## src/rtl/mem_stage.sv

```systemverilog
// mem_stage: pipeline memory stage driving a word-wide data memory with byte enables.
// Define MEM_STAGE_MISALIGN_EN to split misaligned accesses into two memory cycles.
module mem_stage (
    input  logic        clk,
    input  logic        rst,
    input  logic        halt,
    input  logic        bubble_in,
    input  logic [4:0]  opcode_in,
    input  logic [4:0]  tgt_in_1,
    input  logic [4:0]  tgt_in_2,
    input  logic [31:0] result_in_1,
    input  logic [31:0] result_in_2,
    input  logic [31:0] addr_in,
    input  logic [31:0] store_data_in,
    input  logic        is_load_in,
    input  logic        is_store_in,
    input  logic        halt_in,
    output logic [29:0] dmem_addr,
    output logic [3:0]  dmem_we,
    output logic [31:0] dmem_wdata,
    input  logic [31:0] dmem_rdata,
    output logic [31:0] result_out_1,
    output logic [31:0] result_out_2,
    output logic [4:0]  tgt_out_1,
    output logic [4:0]  tgt_out_2,
    output logic [4:0]  opcode_out,
    output logic        bubble_out,
    output logic        halt_out,
    output logic        is_load_out,
    output logic        stall
);
    typedef enum logic {StIdle, StSecond} state_e;

    state_e      state_q;
    logic [1:0]  size;  // 0 byte, 1 halfword, 2 word
    logic [31:0] addr_eff;
    logic        misaligned;
    logic [1:0]  offset;
    logic [3:0]  size_mask;
    logic [7:0]  we_span;
    logic [63:0] wdata_span;
    logic        active;
    logic        split_first;
    logic [31:0] result_1_q;
    logic [31:0] first_q;
    logic [1:0]  offset_q;
    logic [1:0]  size_q;
    logic        split_q;
    logic [31:0] load_raw;
    logic [31:0] load_mask;

    always_comb begin
        size = 2'd2;
        if (opcode_in >= 5'd6 && opcode_in <= 5'd8) begin
            size = 2'd1;
        end else if (opcode_in >= 5'd9 && opcode_in <= 5'd11) begin
            size = 2'd0;
        end
    end

`ifdef MEM_STAGE_MISALIGN_EN
    logic mem_op;
    assign mem_op     = is_load_in | is_store_in;
    assign addr_eff   = addr_in;
    assign misaligned = mem_op && ((size == 2'd2 && addr_in[1:0] != 2'd0) ||
                                   (size == 2'd1 && addr_in[1:0] == 2'd3));
`else
    always_comb begin
        addr_eff = addr_in;
        if (size == 2'd2) begin
            addr_eff[1:0] = 2'b00;
        end else if (size == 2'd1) begin
            addr_eff[0] = 1'b0;
        end
    end
    assign misaligned = 1'b0;
`endif

    assign offset = addr_eff[1:0];

    always_comb begin
        case (size)
            2'd0:    size_mask = 4'b0001;
            2'd1:    size_mask = 4'b0011;
            default: size_mask = 4'b1111;
        endcase
    end

    // Byte lanes and data spread across two adjacent words; the upper half is the second access.
    assign we_span    = {4'b0000, size_mask} << offset;
    assign wdata_span = {32'd0, store_data_in} << {offset, 3'b000};

    assign active      = !bubble_in && !halt && !rst;
    assign split_first = (state_q == StIdle) && misaligned && !bubble_in;
    assign stall       = (state_q == StIdle) && misaligned && active;

    assign dmem_addr  = (state_q == StSecond) ? addr_eff[31:2] + 30'd1 : addr_eff[31:2];
    assign dmem_wdata = (state_q == StSecond) ? wdata_span[63:32] : wdata_span[31:0];
    assign dmem_we    = (is_store_in && active) ?
                        ((state_q == StSecond) ? we_span[7:4] : we_span[3:0]) : 4'b0000;

    always_ff @(posedge clk or posedge rst) begin
        if (rst) begin
            state_q     <= StIdle;
            bubble_out  <= 1'b1;
            tgt_out_1   <= 5'd0;
            tgt_out_2   <= 5'd0;
            opcode_out  <= 5'd0;
            result_1_q  <= 32'd0;
            result_out_2 <= 32'd0;
            halt_out    <= 1'b0;
            is_load_out <= 1'b0;
            offset_q    <= 2'd0;
            size_q      <= 2'd0;
            split_q     <= 1'b0;
            first_q     <= 32'd0;
        end else if (!halt) begin
            case (state_q)
                StIdle:   state_q <= split_first ? StSecond : StIdle;
                StSecond: state_q <= StIdle;
                default:  state_q <= StIdle;
            endcase
            // Read data of the first word arrives during the second cycle.
            if (state_q == StSecond) begin
                first_q <= dmem_rdata;
            end
            split_q      <= (state_q == StSecond);
            bubble_out   <= bubble_in | split_first;
            tgt_out_1    <= (bubble_in | split_first) ? 5'd0 : tgt_in_1;
            tgt_out_2    <= (bubble_in | split_first) ? 5'd0 : tgt_in_2;
            opcode_out   <= opcode_in;
            result_1_q   <= result_in_1;
            result_out_2 <= result_in_2;
            halt_out     <= halt_in && !bubble_in;
            is_load_out  <= is_load_in && !bubble_in && !split_first;
            offset_q     <= offset;
            size_q       <= size;
        end
    end

    always_comb begin
        if (split_q) begin
            load_raw = (first_q >> {offset_q, 3'b000}) |
                       (dmem_rdata << (6'd32 - {1'b0, offset_q, 3'b000}));
        end else begin
            load_raw = dmem_rdata >> {offset_q, 3'b000};
        end
        case (size_q)
            2'd0:    load_mask = 32'h0000_00FF;
            2'd1:    load_mask = 32'h0000_FFFF;
            default: load_mask = 32'hFFFF_FFFF;
        endcase
        result_out_1 = is_load_out ? (load_raw & load_mask) : result_1_q;
    end

endmodule

```

## config.mk

```make
export PLATFORM = asap7
export DESIGN_NAME = mem_stage
export DESIGN_NICKNAME = d
export VERILOG_FILES = /design/src/rtl/mem_stage.sv
export SDC_FILE = /design/constraint.sdc
export NUM_CORES = 1
export LEC_CHECK = 0
export ABC_AREA = 1
export BUFFER_PORTS_ARGS = -buffer_cell BUFx2_ASAP7_75t_R
export CAP_MARGIN = 30
export CORE_AREA = 1 1 14.9 15.1
export CORNER = TC
export DETAILED_ROUTE_END_ITERATION = 10
export DIE_AREA = 0 0 15.9 16.1
export GPL_TIMING_DRIVEN = 0
export PLACE_DENSITY_LB_ADDON = 0.1
export SLEW_MARGIN = 20
export SYNTH_ARGS = -nofsm -noshare
export SYNTH_HDL_FRONTEND = slang
export SYNTH_SLANG_ARGS = --single-unit
```

## constraint.sdc

```tcl
# times in ps, capacitances in fF
create_clock -name clk -period 1450 [get_ports clk]
set_input_delay 217.5 -clock clk [delete_from_list [all_inputs] [get_ports clk]]
set_output_delay 217.5 -clock clk [all_outputs]
set_load 5 [all_outputs]
```

==> results of run 1 <==
==> how the worst max path moves through the flow <==
| stage | to | slack [ps] | depth (start not counted) | startpoint |
|---|---|---|---|---|
| finish | dmem_we[3] | 764 | 9 | rst |
| global route | dmem_we[3] | 753 | 9 | rst |
| CTS | dmem_we[3] | 764 | 9 | rst |
| detailed placement | dmem_we[3] | 766 | 9 | rst |
| global placement | dmem_we[3] | 504 | 7 | rst |
| floorplan | dmem_we[3] | 621 | 5 | rst |
==> metrics by stage <==
step / util, % / cells / total power (uW) / hold slack (ps) / setup WS, ps
detailed placement: 60.21 / 1189 / 150.6 / 69.45 / 765.8
global route: 61.14 / 1205 / 199.5 / 71.64 / 752.9
CTS: 61.14 / 1205 / 194.1 / 68.77 / 763.9
floorplan: - / 789 / 125.0 / 74.72 / 620.8
finish: 61.14 / 1205 / 193.0 / 68.41 / 763.6
global placement: 59.86 / 1187 / 150.0 / 68.45 / 504.5
==> layout make-up <==
cell class	instances	area [um2]
fillers	1225	73.96
multi-input cells	410	41.32
flip-flops and latches	86	32.60
repair buffers	298	22.22
plain buffers	79	6.065
inverters	127	5.628
tie cells	87	3.805
well taps	102	2.974
clock buffers	13	1.473
clock inverters	3	0.3062
==> worst max-delay path, delay by kind of cell <==
kind	cells	cell delay (ps)
buf+inv	6	162
compound gates	2	44
simple gates	1	33
==> synthesized netlist by cell type (2+ instances only) <==
cell type and count:
NOR2x1 106, OR3x1 4, BUFx6f 2, INVx1 125, OAI22x1 8, DFFASRHQNx1 86
AND3x1 2, BUFx3 3, NAND2x2 8, NOR3x1 2, AO32x1 8, BUFx2 71
BUFx4f 2, AND2x2 18, AOI21x1 35, NAND2x1 33, AO21x1 81, OA21x2 37
OAI21x1 38, AO22x1 20, AOI22x1 8
==> state kept, by name (all words and copies together) (netlist names) <==
signal and count:
result_out_2 32, is_load_out 1, offset_q 2, size_q 2, bubble_out 1, result_1_q 32
tgt_out_1 5, tgt_out_2 5, halt_out 1, opcode_out 5
==> layer usage <==
metal,vias up,share of wire [%],routed length (um)
M2,3784,34,812
M3,554,43,1017
M4,192,13,318
M6,0,0,0
M1,2904,-,-
M7,-,0,0
M5,0,9.2,218
==> where the power goes <==
part	switching, uW	internal, uW	total (uW)
logic	50.2	33.4	83.7
clock network	24.7	19.6	44.3
registers	4.42	60.6	65.0
==> kinds of logic (layout without fill, tap and decap cells) <==
kind of cell	count (synthesis)	count (layout)	share of synthesized area, %
AOI/OAI and AO/OA	235	235	29.49
buffers and inverters	206	520	13.61
and+or+nand+nor	175	175	18.74
DFF	86	86	38.05
other	2	87	0.1021
==> flow_summary_export.csv, run 1 <==
group,metric,value,unit
critical_path,rrSetupSlack,1210,ps
floorplan,core,190.4,um2
timing,drv_slew,0,
critical_path,cp_max_fo,34,
yosys,synth-async-reset-ratio,100.0,%
run,maxCapViolCount,0,
yosys,syn_inst,704,
routing,dr.pass1.iters,3,
critical_path,worstReg2RegStart,"is_load_out",
floorplan,die_h,16.10,um
yosys,synth_top_area_cell,"DFFASRHQNx1",
clock_tree,clk_latency,63,ps
clock_tree,cts_buffers,9,
clock_tree,post_cts.repair.setup_buffers,0,
clock_tree,clkSlewWorstSetupHoldPaths,25,ps
timing,fmax,1.457,GHz
yosys,synthesis.area,85.67,um2
routing,drt_wl_total,2.367,mm
timing,tightestPinTransition,82.76,ps
place,gp_congestion,0.5710,
timing,skew,0,ps
outcome,status,"completed",
layout,num_antenna_cells,0,
yosys,synth_top_area_share,38.05,%
global_routing,grt_pass1_wl,3.610,mm
critical_path,crit_type,"input port to primary output",
layout,fin_area,116.4,um2
yosys,ys.flop_type,"DFFASRHQNx1",
critical_path,crit_arrival,469,ps
floorplan,rows,51,
yosys,yosysSeqAreaShare,38.05,%
layout,area_delta_synth_final,35.86,%
clock_tree,cts.sinks,86,
global_routing,use_m2,23.60,%
pwr,p_leak,0.07978,uW
pwr,ir_drop,0.5505,mV
critical_path,cp.required,1233,ps
pwr,power_density,1658,mW/mm2
global_routing,grt_usage,11.10,%
global_routing,gr-usage-m3,19.79,%
floorplan,die_width,15.90,um
hold_path,worstHoldStart,"opcode_out[0]",
critical_path,worstSetupStartpointType,"input port",
routing,drtIter0Drc,113,
clock_tree,cts_tree,"built",
critical_path,slowest_delay,41,ps
layout,final_common_cell,"BUFx2",
place,placed_area,114.6,um2
global_routing,grt_use_m4,5.900,%
critical_path,reg2reg_to,"is_load_out",
yosys,synth_area_leaders,"DFFASRHQNx1 (38%), NOR2x1 (11%), AO21x1 (8.3%), INVx1 (6.4%), BUFx2 (6.0%)",
place,io_buffers,296,
yosys,synth_area_per_cell,0.1217,um2
global_routing,grt_max_degree,35,
global_routing,busiest_layer,"M2",
critical_path,r2r_cells,4,
timing,rsz0062_at_grt,"false",
hold_path,min_to,"opcode_out[0]",
clock_tree,cts_resized,0,
floorplan,ios,331,
yosys,synth_cell_types,28,
critical_path,cp-end-kind,"primary output",
layout,num-nets-final,1280,
global_routing,grt_pass1_vias,7200,
routing,wl_per_cell,1.964,um
critical_path,cp_cell_sequence,"BUFx2 > INVx3 > BUFx16f > BUFx16f > AND3x1 > INVx1 > AO21x1 > AOI21x1 > BUFx2",
global_routing,grt_overflow,0,
hold_path,min_path_type,"flip-flop to flip-flop",
yosys,ys_ff_latch,86,
clock_tree,cts_buffer_depth,2,
floorplan,die_area,256.0,um2
clock_tree,cts-htree-levels,3,
timing,setup_viol,0,
floorplan,start_util,45.01,%
timing,finalCritPeriodShare,47.34,%
layout,drive_gt1_share,41.70,%
clock_tree,root_buffer,"BUFx4",
routing,routed_via_density,6.169,
timing,slew_headroom,74.14,%
timing,finalSetupTns,0,ps
routing,ant_nets,0,
yosys,yosysWarnings,1,
hold_path,min_path_cells,2,
timing,finalCriticalPeriod,686.4,ps
critical_path,crit_slowest_cell,"BUFx16f",
timing,hold_viol,0,
routing,vias,7434,
layout,layout_common_cells,"BUFx2 (369), INVx1 (124), NOR2x1 (106), DFFASRHQNx1 (86), TIEHIx1 (86)",
clock_tree,cts_hold_buf,0,
place,dp_hpwl,1.956,mm
routing,post-route-drc-count,0,
No activity file was read; power rests on OpenSTA's default activity.
==> run 2: changes to the inputs <==
--- a/config.mk
+++ b/config.mk
@@ -8,10 +8,10 @@
 export ABC_AREA = 1
 export BUFFER_PORTS_ARGS = -buffer_cell BUFx2_ASAP7_75t_R
 export CAP_MARGIN = 30
-export CORE_AREA = 1 1 14.9 15.1
+export CORE_AREA = 1 1 15.1 15.3
 export CORNER = TC
 export DETAILED_ROUTE_END_ITERATION = 10
-export DIE_AREA = 0 0 15.9 16.1
+export DIE_AREA = 0 0 16.1 16.3
 export GPL_TIMING_DRIVEN = 0
 export PLACE_DENSITY_LB_ADDON = 0.1
 export SLEW_MARGIN = 20
==> constraint.sdc (replaced) <==
# times in ps, capacitances in fF
create_clock -name clk -period 600 [get_ports clk]
set_input_delay 90 -clock clk [delete_from_list [all_inputs] [get_ports clk]]
set_output_delay 90 -clock clk [all_outputs]
set_load 5 [all_outputs]
==> run 2 against run 1 <==
Effect of this change: combinational power grew 140%; final area barely moved; via count hardly changed.
==> flow_summary_export.csv, run 2 (synthesis results as in run 1) <==
group,metric,value,unit
routing,wl_m4,310,um
layout,final_common_cell,"BUFx2",
timing,setup_viol,0,
timing,hold_ws,32.12,ps
clock_tree,clkSlewWorstSetupHoldPaths,29,ps
routing,wl_per_cell,1.990,um
layout,final_cells,1207,
global_routing,grt_overflow,0,
floorplan,ios,331,
clock_tree,cts_tree,"built",
global_routing,grt_max_degree,37,
layout,num_antenna_cells,0,
routing,wl_m2,839,um
critical_path,rrSetupSlack,360,ps
routing,routed_via_density,6.157,
floorplan,rows,52,
layout,layout_common_cells,"BUFx2 (368), INVx1 (124), NOR2x1 (106), DFFASRHQNx1 (86), TIEHIx1 (86)",
routing,ant_nets,0,
clock_tree,cts_buffers,9,
critical_path,worstSetupStartpointType,"flip-flop",
clock_tree,cts.sinks,86,
timing,fmax,2.270,GHz
floorplan,die_h,16.30,um
pwr,p_leak,0.07966,uW
run,maxCapViolCount,0,
place,dp_hpwl,1.954,mm
hold_path,min_path_type,"input port to async pin",
critical_path,cp.required,510,ps
outcome,status,"completed",
routing,post-route-drc-count,0,
timing,skew,0,ps
critical_path,crit_type,"flip-flop to primary output",
clock_tree,cts-htree-levels,3,
critical_path,reg2reg_to,"is_load_out",
timing,drv_slew,0,
place,io_buffers,296,
critical_path,cp-end-kind,"primary output",
floorplan,core,197.1,um2
place,gp_congestion,0.5685,
timing,fin_ws,159.5,ps
timing,rsz0062_at_grt,"false",
timing,hold_viol,0,
global_routing,grt_pass1_vias,7178,
critical_path,cp_max_fo,10,
timing,slew_headroom,73.43,%
floorplan,die_area,262.4,um2
clock_tree,post_cts.repair.setup_buffers,0,
clock_tree,clk_latency,64,ps
place,dp.cells,1191,
routing,dr.pass1.iters,3,
timing,finalCriticalPeriod,440.5,ps
clock_tree,cts_buffer_depth,2,
clock_tree,cts_resized,0,
layout,num-nets-final,1280,
layout,largestRegisters,"result_1_q: 32 flops, result_out_2: 32 flops",
clock_tree,root_buffer,"BUFx4",
critical_path,r2r_cells,4,
routing,drtIter0Drc,150,
routing,drt_wl_total,2.402,mm
timing,finalSetupTns,0,ps
layout,area_delta_synth_final,35.84,%
global_routing,grt_usage,11.00,%
pwr,finalPower,464.4,uW
timing,finalCritPeriodShare,73.42,%
routing,route.m3.wl,1.058,mm
place,place_ws,171.0,ps
routing,vias,7431,
floorplan,start_util,43.46,%
critical_path,crit_arrival,350,ps
floorplan,die_width,16.10,um
clock_tree,cts_hold_buf,0,
pwr,ir_drop,1.262,mV
layout,drive_gt1_share,41.70,%
global_routing,grt_pass1_wl,3.660,mm
critical_path,worstReg2RegStart,"is_load_out",
timing,tightestPinTransition,85.01,ps
pwr,power_density,3990,mW/mm2
==> run 2: cell type report <==
type                    instances  area, um2
multi-input cells             410      41.32
fillers                      1254      80.74
flip-flops and latches         86      32.60
tie cells                      87      3.805
clock buffers                  11      1.196
well taps                     104      3.033
clock inverters                 5     0.5103
inverters                     127      5.628
repair buffers                298      22.22
plain buffers                  79      6.065
==> run 2: worst max path at each step <==
| stage | startpoint | end | slack, ps | depth (start not counted) |
|---|---|---|---|---|
| 2_1_floorplan | rst | dmem_we[3] | 26 | 5 |
| 5_1_grt | is_load_out | result_out_1[19] | 141 | 6 |
| 4_1_cts | is_load_out | result_out_1[19] | 159 | 6 |
| 3_3_place_gp | rst | dmem_we[3] | -97 | 7 |
| 3_5_place_dp | rst | dmem_we[3] | 171 | 9 |
| 6_report | is_load_out | result_out_1[18] | 160 | 6 |
==> run 2: power by group <==
part	switching, uW	total [uW]	internal, uW
Sequential	10.7	157	146
Combinational	122	202	80.7
Clock	64.2	105	40.8
Total	197	464	268
==> run 2: layer usage <==
metal | part of all wire (%) | global-route usage [%]
M2 | 35 | 23.20
M3 | 44 | 20.75
M4 | 13 | 5.202
M5 | 8.1 | 5.241
M6 | 0 | 0
M7 | 0 | 0
==> run 2: critical path: stages (launching register included) <==
cell and delay (ps):
DFFASRHQNx1 58, BUFx2 33, INVx1 43, AND3x1 52
BUFx2 38, AO22x1 28, BUFx2 28
==> run 2: through the flow <==
step / instance area (um2) / utilization [%]
6_report: 116.4 / 59.04
5_1_grt: 116.4 / 59.04
4_1_cts: 116.4 / 59.04
3_5_place_dp: 114.7 / 58.17
3_3_place_gp: 114.0 / 57.83
2_1_floorplan: 89.39 / -
==> run 3: changes to the inputs <==
==> constraint.sdc (replaced) <==
# times in ps, capacitances in fF
create_clock -name clk -period 405 [get_ports clk]
set_input_delay 60.75 -clock clk [delete_from_list [all_inputs] [get_ports clk]]
set_output_delay 60.75 -clock clk [all_outputs]
set_load 5 [all_outputs]
==> run 3 against run 2 <==
Effect of this change: largest power group unchanged; routed wire length increased by 0.12%; total power increased by 48%; clock skew unchanged; critical endpoint is now result_out_1[21]; setup slack got worse by 150 ps; first-iteration DRC count decreased by 2.0%; clock power increased by 48%; core utilization about the same; cell count about the same; flip-flop and latch count unchanged; sequential power increased by 48%; combinational power increased by 49%; die area unchanged.
==> flow_summary_export.csv, run 3 (synthesis results as in run 1) <==
group,metric,value,unit
floorplan,ios,331,
critical_path,crit_buf_inv,4,
global_routing,grt_pass1_vias,7248,
pwr,seqPwrFrac,33.8,%
layout,final_util,59.08,%
critical_path,critPathTopFamily,"buffers and inverters",
global_routing,grt_pass1_wl,3.644,mm
critical_path,cp.required,344,ps
layout,fillers,1256,
critical_path,r2r_cells,4,
routing,drt_wl_total,2.405,mm
critical_path,worstReg2RegStart,"is_load_out",
hold_path,min_to,"result_1_q[25]",
clock_tree,clk_latency,64,ps
routing,route.m3.wl,1.051,mm
place,io_buffers,296,
routing,dr.pass1.iters,4,
layout,seqCellArea,32.60,um2
layout,largestRegisters,"result_1_q: 32 flops, result_out_2: 32 flops",
clock_tree,root_buffer,"BUFx4",
place,dp.cells,1191,
timing,tightestPinTransition,90.49,ps
timing,slew_headroom,71.72,%
global_routing,grt_overflow,0,
clock_tree,cts-htree-levels,3,
timing,finalSetupTns,0,ps
place,dp_hpwl,1.946,mm
routing,vias,7404,
critical_path,worstSetupStartpointType,"flip-flop",
clock_tree,cts.sinks,86,
layout,area_delta_synth_final,35.94,%
timing,finalCritPeriodShare,96.88,%
routing,wl_per_cell,1.991,um
pwr,combPwrFrac,43.7,%
critical_path,cp_max_fo,10,
run,maxCapViolCount,0,
floorplan,die_width,16.10,um
critical_path,slowest_delay,58,ps
pwr,p_leak,0.07976,uW
layout,fin_area,116.5,um2
critical_path,cp_cell_sequence,"BUFx2 > INVx2 > AND3x1 > BUFx2 > AO22x1 > BUFx2",
layout,layout_common_cells,"BUFx2 (369), INVx1 (123), NOR2x1 (106), DFFASRHQNx1 (86), TIEHIx1 (86)",
routing,wl_m2,800,um
floorplan,rows,52,
floorplan,die_area,262.4,um2
critical_path,reg2reg_to,"is_load_out",
hold_path,min_path_type,"input port to flip-flop",
clock_tree,clkSlewWorstSetupHoldPaths,29,ps
critical_path,rrSetupSlack,183,ps
global_routing,grt_max_degree,38,
layout,num_antenna_cells,0,
hold_path,min_path_cells,2,
floorplan,die_h,16.30,um
critical_path,crit_arrival,332,ps
layout,drive_gt1_share,41.85,%
critical_path,cp-end-kind,"primary output",
floorplan,start_util,43.46,%
timing,fmax,2.549,GHz
critical_path,worst_path_most_repeated_cell,"BUFx2",
timing,drv_slew,0,
timing,skew,0,ps
timing,finalCriticalPeriod,392.3,ps
hold_path,worstHoldStart,"result_in_1[25]",
routing,drtIter0Drc,147,
critical_path,crit_slowest_cell,"DFFASRHQNx1",
timing,hold_viol,0,
layout,final_common_cell,"BUFx2",
place,gp_congestion,0.5628,
place,placed_area,114.7,um2
clock_tree,cts_buffers,9,
critical_path,crit_type,"flip-flop to primary output",
global_routing,grt_usage,10.96,%
clock_tree,cts_tree,"built",
routing,routed_via_density,6.129,
outcome,status,"completed",
pwr,p_int,396.8,uW
pwr,swShare,42.25,%
routing,wl_m4,345,um
pwr,switchingPower,290.3,uW
routing,ant_nets,0,
layout,num-nets-final,1281,
clock_tree,cts_buffer_depth,2,
timing,rsz0062_at_grt,"false",
pwr,finalPower,687.2,uW
floorplan,core,197.1,um2
layout,multi_input_area,41.32,um2
timing,setup_viol,0,
pwr,p_clk_share,22.5,%
layout,final_cells,1208,
pwr,ir_drop,1.835,mV
pwr,power_density,5901,mW/mm2
routing,post-route-drc-count,0,
run 3: how the worst max path moves through the flow:
stage / depth (start not counted) / to / startpoint / slack, ps
after global placement: 7 / dmem_we[3] / rst / -41
after CTS: 6 / result_out_1[21] / is_load_out / 13
final: 6 / result_out_1[21] / is_load_out / 13
after global routing: 6 / result_out_1[19] / is_load_out / 0.6
after floorplan: 5 / dmem_we[3] / rst / 33
after detailed placement: 9 / dmem_wdata[11] / opcode_in[3] / 39
run 3: through the flow:
step / hold WS [ps] / setup slack [ps]
2_1_floorplan: 67.49 / 32.89
3_3_place_gp: 68.66 / -41.26
6_report: 9.673 / 12.65
3_5_place_dp: 68.63 / 38.61
4_1_cts: 2.851 / 13.44
5_1_grt: 4.012 / 0.6201
run 3: timing repair:
action,in CTS,in global routing
hold endpoints to repair,0,1
setup buffers,0,0
gates resized for setup,1,0
setup endpoints to repair,10,0
hold buffers,0,1
run 3: worst reg2reg max path, stage delays in order (launching register included):
cell and delay (ps):
DFFASRHQNx1 58, BUFx2 34, INVx2 31, BUFx2 49
AO22x1 36
run 3: layer usage:
layer / global-route usage (%) / up-vias / part of all wire (%)
M4: 6.151 / 183 / 14
M3: 20.50 / 594 / 44
M2: 22.07 / 3721 / 33
M5: 5.585 / 0 / 8.6
M6: 0 / 0 / 0
M1: - / 2906 / -
M7: 0 / - / 0
run 3: layout make-up:
type,instances,share of cell area [%]
Multi-Input combinational cell,410,35.48
Sequential cell,86,27.99
Inverter,127,4.845
Clock inverter,5,0.4382
Tap cell,104,2.604
Timing Repair Buffer,299,19.14
Tie cell,87,3.267
Clock buffer,11,1.027
Buffer,79,5.208
run 3: power groups by stage:
stage | combinational [uW] | sequential [uW] | clock, uW
3_3_place_gp | 298 | 239 | 0
3_5_place_dp | 301 | 238 | 0
2_1_floorplan | 210 | 237 | 0
4_1_cts | 302 | 233 | 158
6_report | 300 | 232 | 155
5_1_grt | 313 | 234 | 165
